==> config.mk <==
export PLATFORM = ihp-sg13g2
export DESIGN_NAME = i2c_switch_responder
export DESIGN_NICKNAME = d
export VERILOG_FILES = /design/src/rtl/i2c_switch_responder.sv
export SDC_FILE = /design/constraint.sdc
export NUM_CORES = 1
export LEC_CHECK = 0
export ABC_CLOCK_PERIOD_IN_PS = 1900
export BUFFER_PORTS_ARGS = -buffer_cell sg13g2_buf_2
export CORE_ASPECT_RATIO = 1.1
export CORE_UTILIZATION = 30
export DETAILED_ROUTE_END_ITERATION = 16
export MAX_ROUTING_LAYER = Metal4
export PLACE_DENSITY_LB_ADDON = 0.2
export SETUP_SLACK_MARGIN = 0.02
export SKIP_CTS_REPAIR_TIMING = 1
export SLEW_MARGIN = 20
export SYNTH_ARGS = -nofsm -noshare
export SYNTH_HDL_FRONTEND = slang
export SYNTH_SLANG_ARGS = --single-unit
==> constraint.sdc <==
create_clock -name clk -period 1.9 [get_ports clk]
set_input_delay 0.38 -clock clk [delete_from_list [all_inputs] [get_ports clk]]
set_output_delay 0.38 -clock clk [all_outputs]
set_load 0.02 [all_outputs]
==> src/rtl/i2c_switch_responder.sv <==
// I2C target emulating an ADG715 analog switch: one 8-bit switch register,
// written and read back over a synchronized, glitch-filtered SCL/SDA pair.
module i2c_switch_responder #(
    parameter logic [4:0]  BASE_ADDR   = 5'b10010,
    parameter int unsigned SYNC_STAGES = 2,
    parameter int unsigned FILTER_LEN  = 3,
    parameter logic [7:0]  RESET_STATE = 8'h00
) (
    input  logic       clk,
    input  logic       reset,
    input  logic       scl_in,
    input  logic       sda_in,
    output logic       sda_oe,
    input  logic [1:0] addr_pins,
    output logic [7:0] switch_state,
    output logic       write_strobe,
    output logic       busy
);

    localparam int unsigned CntW = $clog2(FILTER_LEN + 1);

    typedef enum logic [2:0] {
        StIdle,
        StAddr,
        StAckW,
        StAckR,
        StWrData,
        StRdData,
        StIgnore
    } state_e;

    logic [SYNC_STAGES-1:0] scl_sync_q, sda_sync_q;
    logic                   scl_s, sda_s;
    logic [CntW-1:0]        scl_cnt_q, scl_cnt_d, sda_cnt_q, sda_cnt_d;
    logic                   scl_f_q, scl_f_d, sda_f_q, sda_f_d;
    logic                   scl_rise, scl_fall, start_evt, stop_evt;

    state_e     state;
    logic [3:0] bit_cnt;
    logic [7:0] shift_q;
    logic       ack_drv;
    logic [2:0] rd_idx;
    logic [6:0] dev_addr;

    assign scl_s    = scl_sync_q[SYNC_STAGES-1];
    assign sda_s    = sda_sync_q[SYNC_STAGES-1];
    assign dev_addr = {BASE_ADDR, addr_pins};
    assign rd_idx   = 3'd7 - bit_cnt[2:0];

    always_ff @(posedge clk or posedge reset) begin
        if (reset) begin
            scl_sync_q <= '1;
            sda_sync_q <= '1;
            scl_cnt_q  <= '0;
            sda_cnt_q  <= '0;
            scl_f_q    <= 1'b1;
            sda_f_q    <= 1'b1;
        end else begin
            scl_sync_q <= (scl_sync_q << 1) | SYNC_STAGES'(scl_in);
            sda_sync_q <= (sda_sync_q << 1) | SYNC_STAGES'(sda_in);
            scl_cnt_q  <= scl_cnt_d;
            sda_cnt_q  <= sda_cnt_d;
            scl_f_q    <= scl_f_d;
            sda_f_q    <= sda_f_d;
        end
    end

    // A filtered line flips on the FILTER_LEN-th consecutive differing sample.
    always_comb begin
        scl_f_d   = scl_f_q;
        scl_cnt_d = '0;
        if (scl_s != scl_f_q) begin
            if (scl_cnt_q == CntW'(FILTER_LEN - 1)) begin
                scl_f_d = scl_s;
            end else begin
                scl_cnt_d = scl_cnt_q + 1'b1;
            end
        end
    end

    always_comb begin
        sda_f_d   = sda_f_q;
        sda_cnt_d = '0;
        if (sda_s != sda_f_q) begin
            if (sda_cnt_q == CntW'(FILTER_LEN - 1)) begin
                sda_f_d = sda_s;
            end else begin
                sda_cnt_d = sda_cnt_q + 1'b1;
            end
        end
    end

    // Events come from the filter's next state so the FSM reacts on the flip edge.
    assign scl_rise  = scl_f_d & ~scl_f_q;
    assign scl_fall  = ~scl_f_d & scl_f_q;
    assign start_evt = ~sda_f_d & sda_f_q & scl_f_q & scl_f_d;
    assign stop_evt  = sda_f_d & ~sda_f_q & scl_f_q & scl_f_d;

    always_ff @(posedge clk or posedge reset) begin
        if (reset) begin
            state        <= StIdle;
            busy         <= 1'b0;
            sda_oe       <= 1'b0;
            switch_state <= RESET_STATE;
            write_strobe <= 1'b0;
            bit_cnt      <= '0;
            shift_q      <= '0;
            ack_drv      <= 1'b0;
        end else begin
            write_strobe <= 1'b0;
            if (stop_evt) begin
                state   <= StIdle;
                busy    <= 1'b0;
                sda_oe  <= 1'b0;
                ack_drv <= 1'b0;
                bit_cnt <= '0;
            end else if (start_evt) begin
                state   <= StAddr;
                busy    <= 1'b1;
                sda_oe  <= 1'b0;
                ack_drv <= 1'b0;
                bit_cnt <= '0;
            end else begin
                case (state)
                    StIdle: ;
                    StAddr: begin
                        if (scl_rise) begin
                            shift_q <= {shift_q[6:0], sda_f_d};
                            if (bit_cnt == 4'd7) begin
                                bit_cnt <= '0;
                                if (shift_q[6:0] == dev_addr) begin
                                    state <= sda_f_d ? StAckR : StAckW;
                                end else begin
                                    state <= StIgnore;
                                end
                            end else begin
                                bit_cnt <= bit_cnt + 4'd1;
                            end
                        end
                    end
                    StAckW, StAckR: begin
                        if (scl_fall) begin
                            if (!ack_drv) begin
                                sda_oe  <= 1'b1;
                                ack_drv <= 1'b1;
                            end else begin
                                ack_drv <= 1'b0;
                                bit_cnt <= '0;
                                if (state == StAckW) begin
                                    sda_oe <= 1'b0;
                                    state  <= StWrData;
                                end else begin
                                    shift_q <= switch_state;
                                    sda_oe  <= ~switch_state[7];
                                    state   <= StRdData;
                                end
                            end
                        end
                    end
                    StWrData: begin
                        if (scl_rise) begin
                            shift_q <= {shift_q[6:0], sda_f_d};
                            if (bit_cnt == 4'd7) begin
                                switch_state <= {shift_q[6:0], sda_f_d};
                                write_strobe <= 1'b1;
                                bit_cnt      <= '0;
                                state        <= StAckW;
                            end else begin
                                bit_cnt <= bit_cnt + 4'd1;
                            end
                        end
                    end
                    StRdData: begin
                        // bit_cnt counts controller sample edges; 8 means the ACK slot.
                        if (scl_rise) begin
                            if (bit_cnt == 4'd8) begin
                                if (!sda_f_d) begin
                                    shift_q <= switch_state;
                                    bit_cnt <= '0;
                                end else begin
                                    state <= StIgnore;
                                end
                            end else begin
                                bit_cnt <= bit_cnt + 4'd1;
                            end
                        end else if (scl_fall) begin
                            sda_oe <= (bit_cnt == 4'd8) ? 1'b0 : ~shift_q[rd_idx];
                        end
                    end
                    StIgnore: sda_oe <= 1'b0;
                    default:  state <= StIdle;
                endcase
            end
        end
    end

endmodule

* After elaboration in Yosys (flattened, before gate mapping)
Cells that the tools add are included.
Widths: inputs -> output; s select.
** Storage, ports and cells
- Output and inout port bits :: 11
- Input port bits :: 6
- Flip-flop bits (word level) :: 37
** Cells by class
- Order comparisons :: 1
- Bitwise logic cells :: 18
- Equal/unequal tests :: 34
- Mux-type cells :: 64
- Reduce and logical (&&, ||, !) cells :: 16
- Add/subtract/negate cells :: 4
** Operator list (number)
- $mux 8 :: 7
- $ne 4x4->1 const B :: 11
- $mux 3 :: 12
- $mux 4 :: 9
- $mux 1 :: 27
- $pmux 8 s3 :: 1
- $reduce_and 10->1 :: 2
- $pmux 3 s5 :: 1
- $ne 2x2->1 const B :: 6
- $pmux 4 s3 :: 1
- $reduce_bool 5->1 :: 2
- $eq 3x3->1 const B :: 3
- $reduce_bool 3->1 :: 3
- $and 1x1->1 :: 8
- $mux 2 :: 4
- $not 1->1 :: 8
- $eq 7x7->1 :: 1
- $eq 3x2->1 const B :: 2
- $reduce_and 6->1 :: 1
- $reduce_or 2->1 :: 3
- $ne 5x5->1 const B :: 1
- $reduce_and 5->1 :: 1
- $add 2x1->2 const B :: 2
- $add 4x1->4 const B :: 1
- 17 further kinds :: 20

* Depth between registers and ports, before layout
Gate-level depths: netlist of run 1.
- Word-level depth :: 10
- Gate-level depth with buffers :: 7
- Mapped depth without buffers :: 6

* Least setup slack after synthesis of run 1
No wires, ideal clock.
- Path type :: register to register
- Start :: reg sda_cnt_q[1]
- End :: reg shift_q[0]
- Cell stages (with the launch flop) :: 7
- Path buffers :: 0
- Arrival :: 1152 ps
- Data required time :: 1778 ps
- Slack :: 626 ps
- Period minus slack after synthesis :: 1274 ps
- Path through :: dfrbpq_1 > nor2b_2 > mux2_1 > inv_2 > a21oi_2 > nor4_2 > mux2_1
** Between the ends
- Longest elaborated chain between the ends :: 9
- Elaborated cells between the ends (all ways) :: 16
- Classes of those cells :: eq/ne: 2; mux: 4; bitwise: 9; reduce/logical: 1
** RTL lines
- start, declared :: line 34 : logic [CntW-1:0] scl_cnt_q, scl_cnt_d, sda_cnt_q, sda_cnt_d;
- start signal, assigned :: line 62 : sda_cnt_q <= sda_cnt_d;
- $eq 2x2->1 (*) :: line 85 : if (sda_cnt_q == CntW'(FILTER_LEN - 1)) begin
- $mux 1 (*) :: line 85
- $mux 1 (*) :: line 84 : if (sda_s != sda_f_q) begin
- $not 1->1 :: line 96 : assign start_evt = ~sda_f_d & sda_f_q & scl_f_q & scl_f_d;
- $and 1x1->1 (3 in series) :: line 96
- $not 1->1 (no source line)
- $reduce_and 10->1 (no source line)
- end signal, assigned :: line 128 : shift_q <= {shift_q[6:0], sda_f_d};
- end signal, assigned :: line 153 : shift_q <= switch_state;
- end signal, assigned :: line 162 : shift_q <= {shift_q[6:0], sda_f_d};
- end, declared :: line 40 : logic [7:0] shift_q;
Mark *: on every way between the ends. The rest lies on a longest branch, timed or not. The select of a mux whose other input is x is not followed.
A chain may end at the register's enable or synchronous reset.

* Worst setup path in the final report of run 1
Same ends and word-level chain as after synthesis.

==> metrics, run 1 <==
status=completed; Yosys top cell by area=dfrbpq_1; pin count of the biggest net entering global routing=9; Gate Count Post-Synth=191; CP endpoint kind=flop; Pre-antenna DRT Iters=4; Worst path max stage delay=0.24 ns; count of distinct cell types in the synthesized netlist=35; area of the multi-input gates=around 1600 µm²; Well Taps=0; Placer Congestion=0.586; Clock Path Buffers=2; worst-margin pin slew=0.275 ns; Fill cells=750; Total Nets Final=~230; H-tree depth=3; IO buf count=16; ys flop type=dfrbpq_1; DRC viols=0; Inserted Clock Buffers=9; Vias/cell=6.39; Tmin final=roughly 1.4 ns; GRT Util Overall=~6.1%; setup TNS=0 ns; pins over their fanout limit=0; Worst Skew=0.00345 ns; Pleak=0.480 µW; Slew headroom=around 89%; Hold Slack=0.194 ns; first-pass GRT wire length=9900 µm; final slew viol count=0; # diodes=0; Peak Freq=727 MHz; Max Fanout on Critical Path=8; Yosys reg bits=37; wirelength, routed=6050 µm; vias in the first global route=1561; row count=29; Die Ht=between 100 and 150 µm; Mapped Avg Cell Area=18.7 µm²; CTS sink cnt=37; die width=139 µm; total number of vias=approximately 1500; Initial Util=between 30% and 40%; DR WL/cell=26.6 µm; IO Count=17; worst path cell trace=nor2b_2 -> mux2_1 -> inv_2 -> a21oi_2 -> nor4_2 -> buf_1 -> mux2_1; PwrDens=510 nW/µm²; slowest CP cell=buf_1; Synth top area share=50.7%; Worst-Skew Late Latency=0.23 ns; CTS tree=built; Critical Path RT=approximately 2 ns; DIE AREA=20800 µm²; VDD IR max=3.32 mV; cell area after synthesis=between 3000 and 4000 µm²; core box area=11400 µm²; Final period util=~72%; synth cell count leaders=dfrbpq_1 (37), mux2_1 (26), inv_1 (15); First DRT Iteration DRCs=66; CTS clk-pin slew, worst paths=0.04 ns; Layout area overhead=9.18%; layout cell share with drive strength beyond 1=15.0%; worst min-delay path class=flop to flop; Critical Path AT=1.49 ns; final core utilization=34.4%; initial antenna violation count=0; RSZ-0062 raised after global routing=no; CP Class=flop to flop; most common cell in the netlist=dfrbpq_1; Setup violations, final=0; Root Buffer=buf_4; DP HPWL=4610 µm; Synth area leaders=dfrbpq_1 (51%), mux2_1 (13%), a21oi_1 (3.3%); most frequent CP cell=mux2_1; post-route ant nets=0; Warnings, synthesis=1; register area=approximately 1800 µm²; endpoints failing hold=0; sequential cell area fraction in the yosys report=50.7%; Max Cap Viol=0; Critical Path Start Type=flop; overflow left after global routing=0; syn nets=197
-- per-layer routing --
metal,vias to the layer above,global-route usage (%),wire [µm]
Metal1,783,-,-
Metal4,0,0,96
Metal2,650,11.2,3250
Metal3,18,6.81,2700
Metal5,-,-,0
-- state kept, by name, indices dropped and copies added (netlist names), 2 cells and up --
| name | cells |
|---|---|
| scl_cnt_q | 2 |
| sda_cnt_q | 2 |
| switch_state | 8 |
| bit_cnt | 4 |
| sda_sync_q | 2 |
| scl_sync_q | 2 |
| state | 3 |
| shift_q | 8 |
-- cell families (layout without fill, tap and decap cells) --
kind of cell | count (synthesis) | in the layout | share of synthesized area [%]
flip-flops | 37 | 37 | 50.7
AO/OA/AOI/OAI | 31 | 31 | 8.93
multiplexers | 28 | 28 | 15.3
AND/OR/NAND/NOR | 66 | 66 | 18.1
XOR/XNOR | 6 | 6 | 2.44
buffers and inverters | 23 | 59 | 4.57
-- cells in the final DEF (no fill, tap or decap), types with 3 or more instances in the layout --
cell type	count
dfrbpq_1	37
mux2_1	26
inv_1	18
buf_2	17
buf_1	14
nor2_1	13
a21oi_1	13
nand2_1	9
o21ai_1	9
buf_4	9
nand2b_1	6
nor3_1	6
nor4_1	5
xnor2_1	4
and2_1	4
a221oi_1	4
and4_1	3
and3_1	3
nor2b_1	3
-- per-stage QoR --
stage               setup slack, ns  area, µm²  total power [µW]  cells
global route                  0.419       3900              2090    227
detailed placement            0.527       3760              1650    215
floorplan                     0.626       3580              1580    191
CTS                           0.519       3900              2010    227
global placement              0.523       3760              1640    215
finish                        0.525       3900              1990    227
-- worst paths after layout --
check,from,to,slack [ns],cells past startpoint
max in group asynchronous,reset,shift_q[4],0.95,4
worst max-delay path,sda_cnt_q[1],shift_q[0],0.52,7
worst min-delay path,scl_sync_q[0],scl_sync_q[1],0.19,0
worst min register to register,scl_sync_q[0],scl_sync_q[1],0.19,0
min in group asynchronous,reset,scl_cnt_q[0],0.46,2
worst max register to register,sda_cnt_q[1],shift_q[0],0.52,7
-- area by class of cell --
class,instances,area share (%)
clock buffers,9,3.35
multi-input cells,131,41.0
flip-flops and latches,37,46.4
repair buffers,31,6.55
clock inverters,3,0.418
inverters,16,2.28
-- critical path: cells and delay by family (launching register included) --
kind                   cells  cell delay [ns]
AOI/OAI and AO/OA          1             0.07
muxes                      2             0.45
DFF                        1             0.19
buffers and inverters      2             0.32
and+or+nand+nor            2             0.23
-- report_power, final --
group | total (µW) | switching, µW | internal (µW)
sequential | 1270 | 75.6 | 1190
combinational | 361 | 163 | 198
clock | 362 | 184 | 178
(Power assumes the default switching activity.)
==> run 2, diff against run 1 <==
--- a/config.mk
+++ b/config.mk
@@ -5,7 +5,7 @@
 export SDC_FILE = /design/constraint.sdc
 export NUM_CORES = 1
 export LEC_CHECK = 0
-export ABC_CLOCK_PERIOD_IN_PS = 1900
+export ABC_CLOCK_PERIOD_IN_PS = 1150
 export BUFFER_PORTS_ARGS = -buffer_cell sg13g2_buf_2
 export CORE_ASPECT_RATIO = 1.1
 export CORE_UTILIZATION = 30
==> constraint.sdc (replaced) <==
create_clock -name clk -period 1.15 [get_ports clk]
set_input_delay 0.23 -clock clk [delete_from_list [all_inputs] [get_ports clk]]
set_output_delay 0.23 -clock clk [all_outputs]
set_load 0.02 [all_outputs]
==> run 2 against run 1 <==
  * The run now ends with negative setup slack unresolved
  * Critical endpoint is now shift_q[5]
  * Critical path depth shrank 1
  * Cell count grew 15%
  * Largest power group unchanged
  * Flip-flop and latch count is the same
==> metrics, run 2 (synthesis results as in run 1) <==
first-pass GRT wire length=just over 10000 µm; PwrDens=800 nW/µm²; die width=around 140 µm; CP Class=flop to flop; R2R Path Start=scl_cnt_q[0]; IO buf count=16; commonest non-fill, non-tap cell in the layout=buf_1; Peak Freq=866 MHz; Root Buffer=buf_4; placed inst area=4030 µm²; Vias/cell=6.03; core box area=~11000 µm²; Clock Path Buffers=2; CTS sink cnt=37; total number of vias=about 1600; worst-margin pin slew=0.234 ns; GRT Util Overall=6.23%; Worst Hold Endpoint=sda_sync_q[0]; wirelength, routed=6310 µm; endpoints failing hold=0; hold path startpoint=sda_in; worst slack at placement=-0.0327 ns; initial antenna violation count=0; Worst-Skew Late Latency=0.23 ns; VDD IR max=approximately 6.1 mV; Critical Path RT=between 1 and 1.5 ns; DRC viols=0; final setup margin=-0.00519 ns; status=finished, violations left; Total Nets Final=267; Hold Slack=0.102 ns; # diodes=0; final slew viol count=0; Pleak=around 0.46 µW; First DRT Iteration DRCs=88; RSZ-0062 raised after global routing=yes; row count=29; Worst Skew=about 0.0045 ns; Max Cap Viol=0; Setup violations, final=6; Max Fanout on Critical Path=8; CTS clk-pin slew, worst paths=0.04 ns; commonest non-fill, non-tap cells in the layout=buf_1 (43), dfrbpq_1 (31), mux2_1 (26), inv_1 (18), buf_2 (18); vias in the first global route=1682; Worst R2R End=shift_q[5]; DR WL/cell=24.1 µm; layout cell share with drive strength beyond 1=21.0%; Critical Path AT=1.27 ns; Regs by FF count=shift_q (8), switch_state (8), bit_cnt (4); Tmin final=~1.2 ns; Pre-antenna DRT Iters=4; overflow left after global routing=0; CP endpoint kind=flop; Critical Path Start Type=flop; H-tree depth=3; worst min-delay path class=input port to flop; DIE AREA=20800 µm²; path depth of the worst reg2reg path=6; R2R setup slack=-0.005 ns; Slew headroom=about nine tenths; failing checks=negative setup slack; post-route ant nets=0; Layout area overhead=20.0%; pins over their fanout limit=0; IO Count=17; Well Taps=0; Placer Congestion=0.573; Inserted Clock Buffers=9; DP HPWL=4780 µm; Die Ht=150 µm; fin area=4290 µm²; Final period util=100%; CTS tree=built; Worst Hold Depth=2; Initial Util=31.5%; pin count of the biggest net entering global routing=9
-- run 2: changes by cell type in the layout (fill, tap and decap cells not counted), sizes merged --
cell,previous run,this run
buf,40,75
-- run 2: through the flow --
step                      util, %  total power, µW  std cells  setup TNS (ns)
after global placement       35.4             2820        245          -0.110
after floorplan                 -             2610        191          -0.993
after global routing         37.8             3600        262          -0.649
after detailed placement     35.4             2820        245         -0.0593
final                        37.8             3430        262         -0.0161
after CTS                    36.7             3430        257          -0.217
-- run 2: where the power goes --
group | switching, µW | total, µW | internal [µW]
clock | 314 | 609 | 294
combinational | 326 | 743 | 416
sequential | 99.1 | 2080 | 1980
-- run 2: layout make-up --
class                           count  area [µm²]
Fill cell                         717        7070
Clock buffer                        9         131
Sequential cell                    37        1820
Multi-Input combinational cell    131        1650
Clock inverter                      3        16.3
Inverter                           16        88.9
Timing Repair Buffer               66         584
-- run 2: per-layer routing --
| layer | wire length, µm | vias up | track usage [%] |
|---|---|---|---|
| Metal1 | - | 851 | - |
| Metal2 | 3380 | 710 | 11.2 |
| Metal3 | 2810 | 20 | 7.01 |
| Metal4 | 126 | 0 | 0.206 |
| Metal5 | 0 | - | - |
-- run 2: worst max-delay path, cell delays in order, from the launching register on --
cell and delay, ns:
dfrbpq_2 0.19, nand2b_2 0.16, nor3_2 0.16, nor2_2 0.06, nor4_2 0.18, buf_8 0.13, mux2_1 0.15
-- run 2: how the worst max path moves through the flow --
stage | from | end | slack, ns | cells after the start
after floorplan | sda_cnt_q[1] | shift_q[0] | -0.12 | 6
after global placement | bit_cnt[1] | state[1] | -0.06 | 6
after detailed placement | scl_cnt_q[0] | state[1] | -0.03 | 5
after CTS | scl_cnt_q[0] | state[1] | -0.05 | 5
after global routing | scl_cnt_q[0] | shift_q[5] | -0.07 | 6
final | scl_cnt_q[0] | shift_q[5] | -0.005 | 6
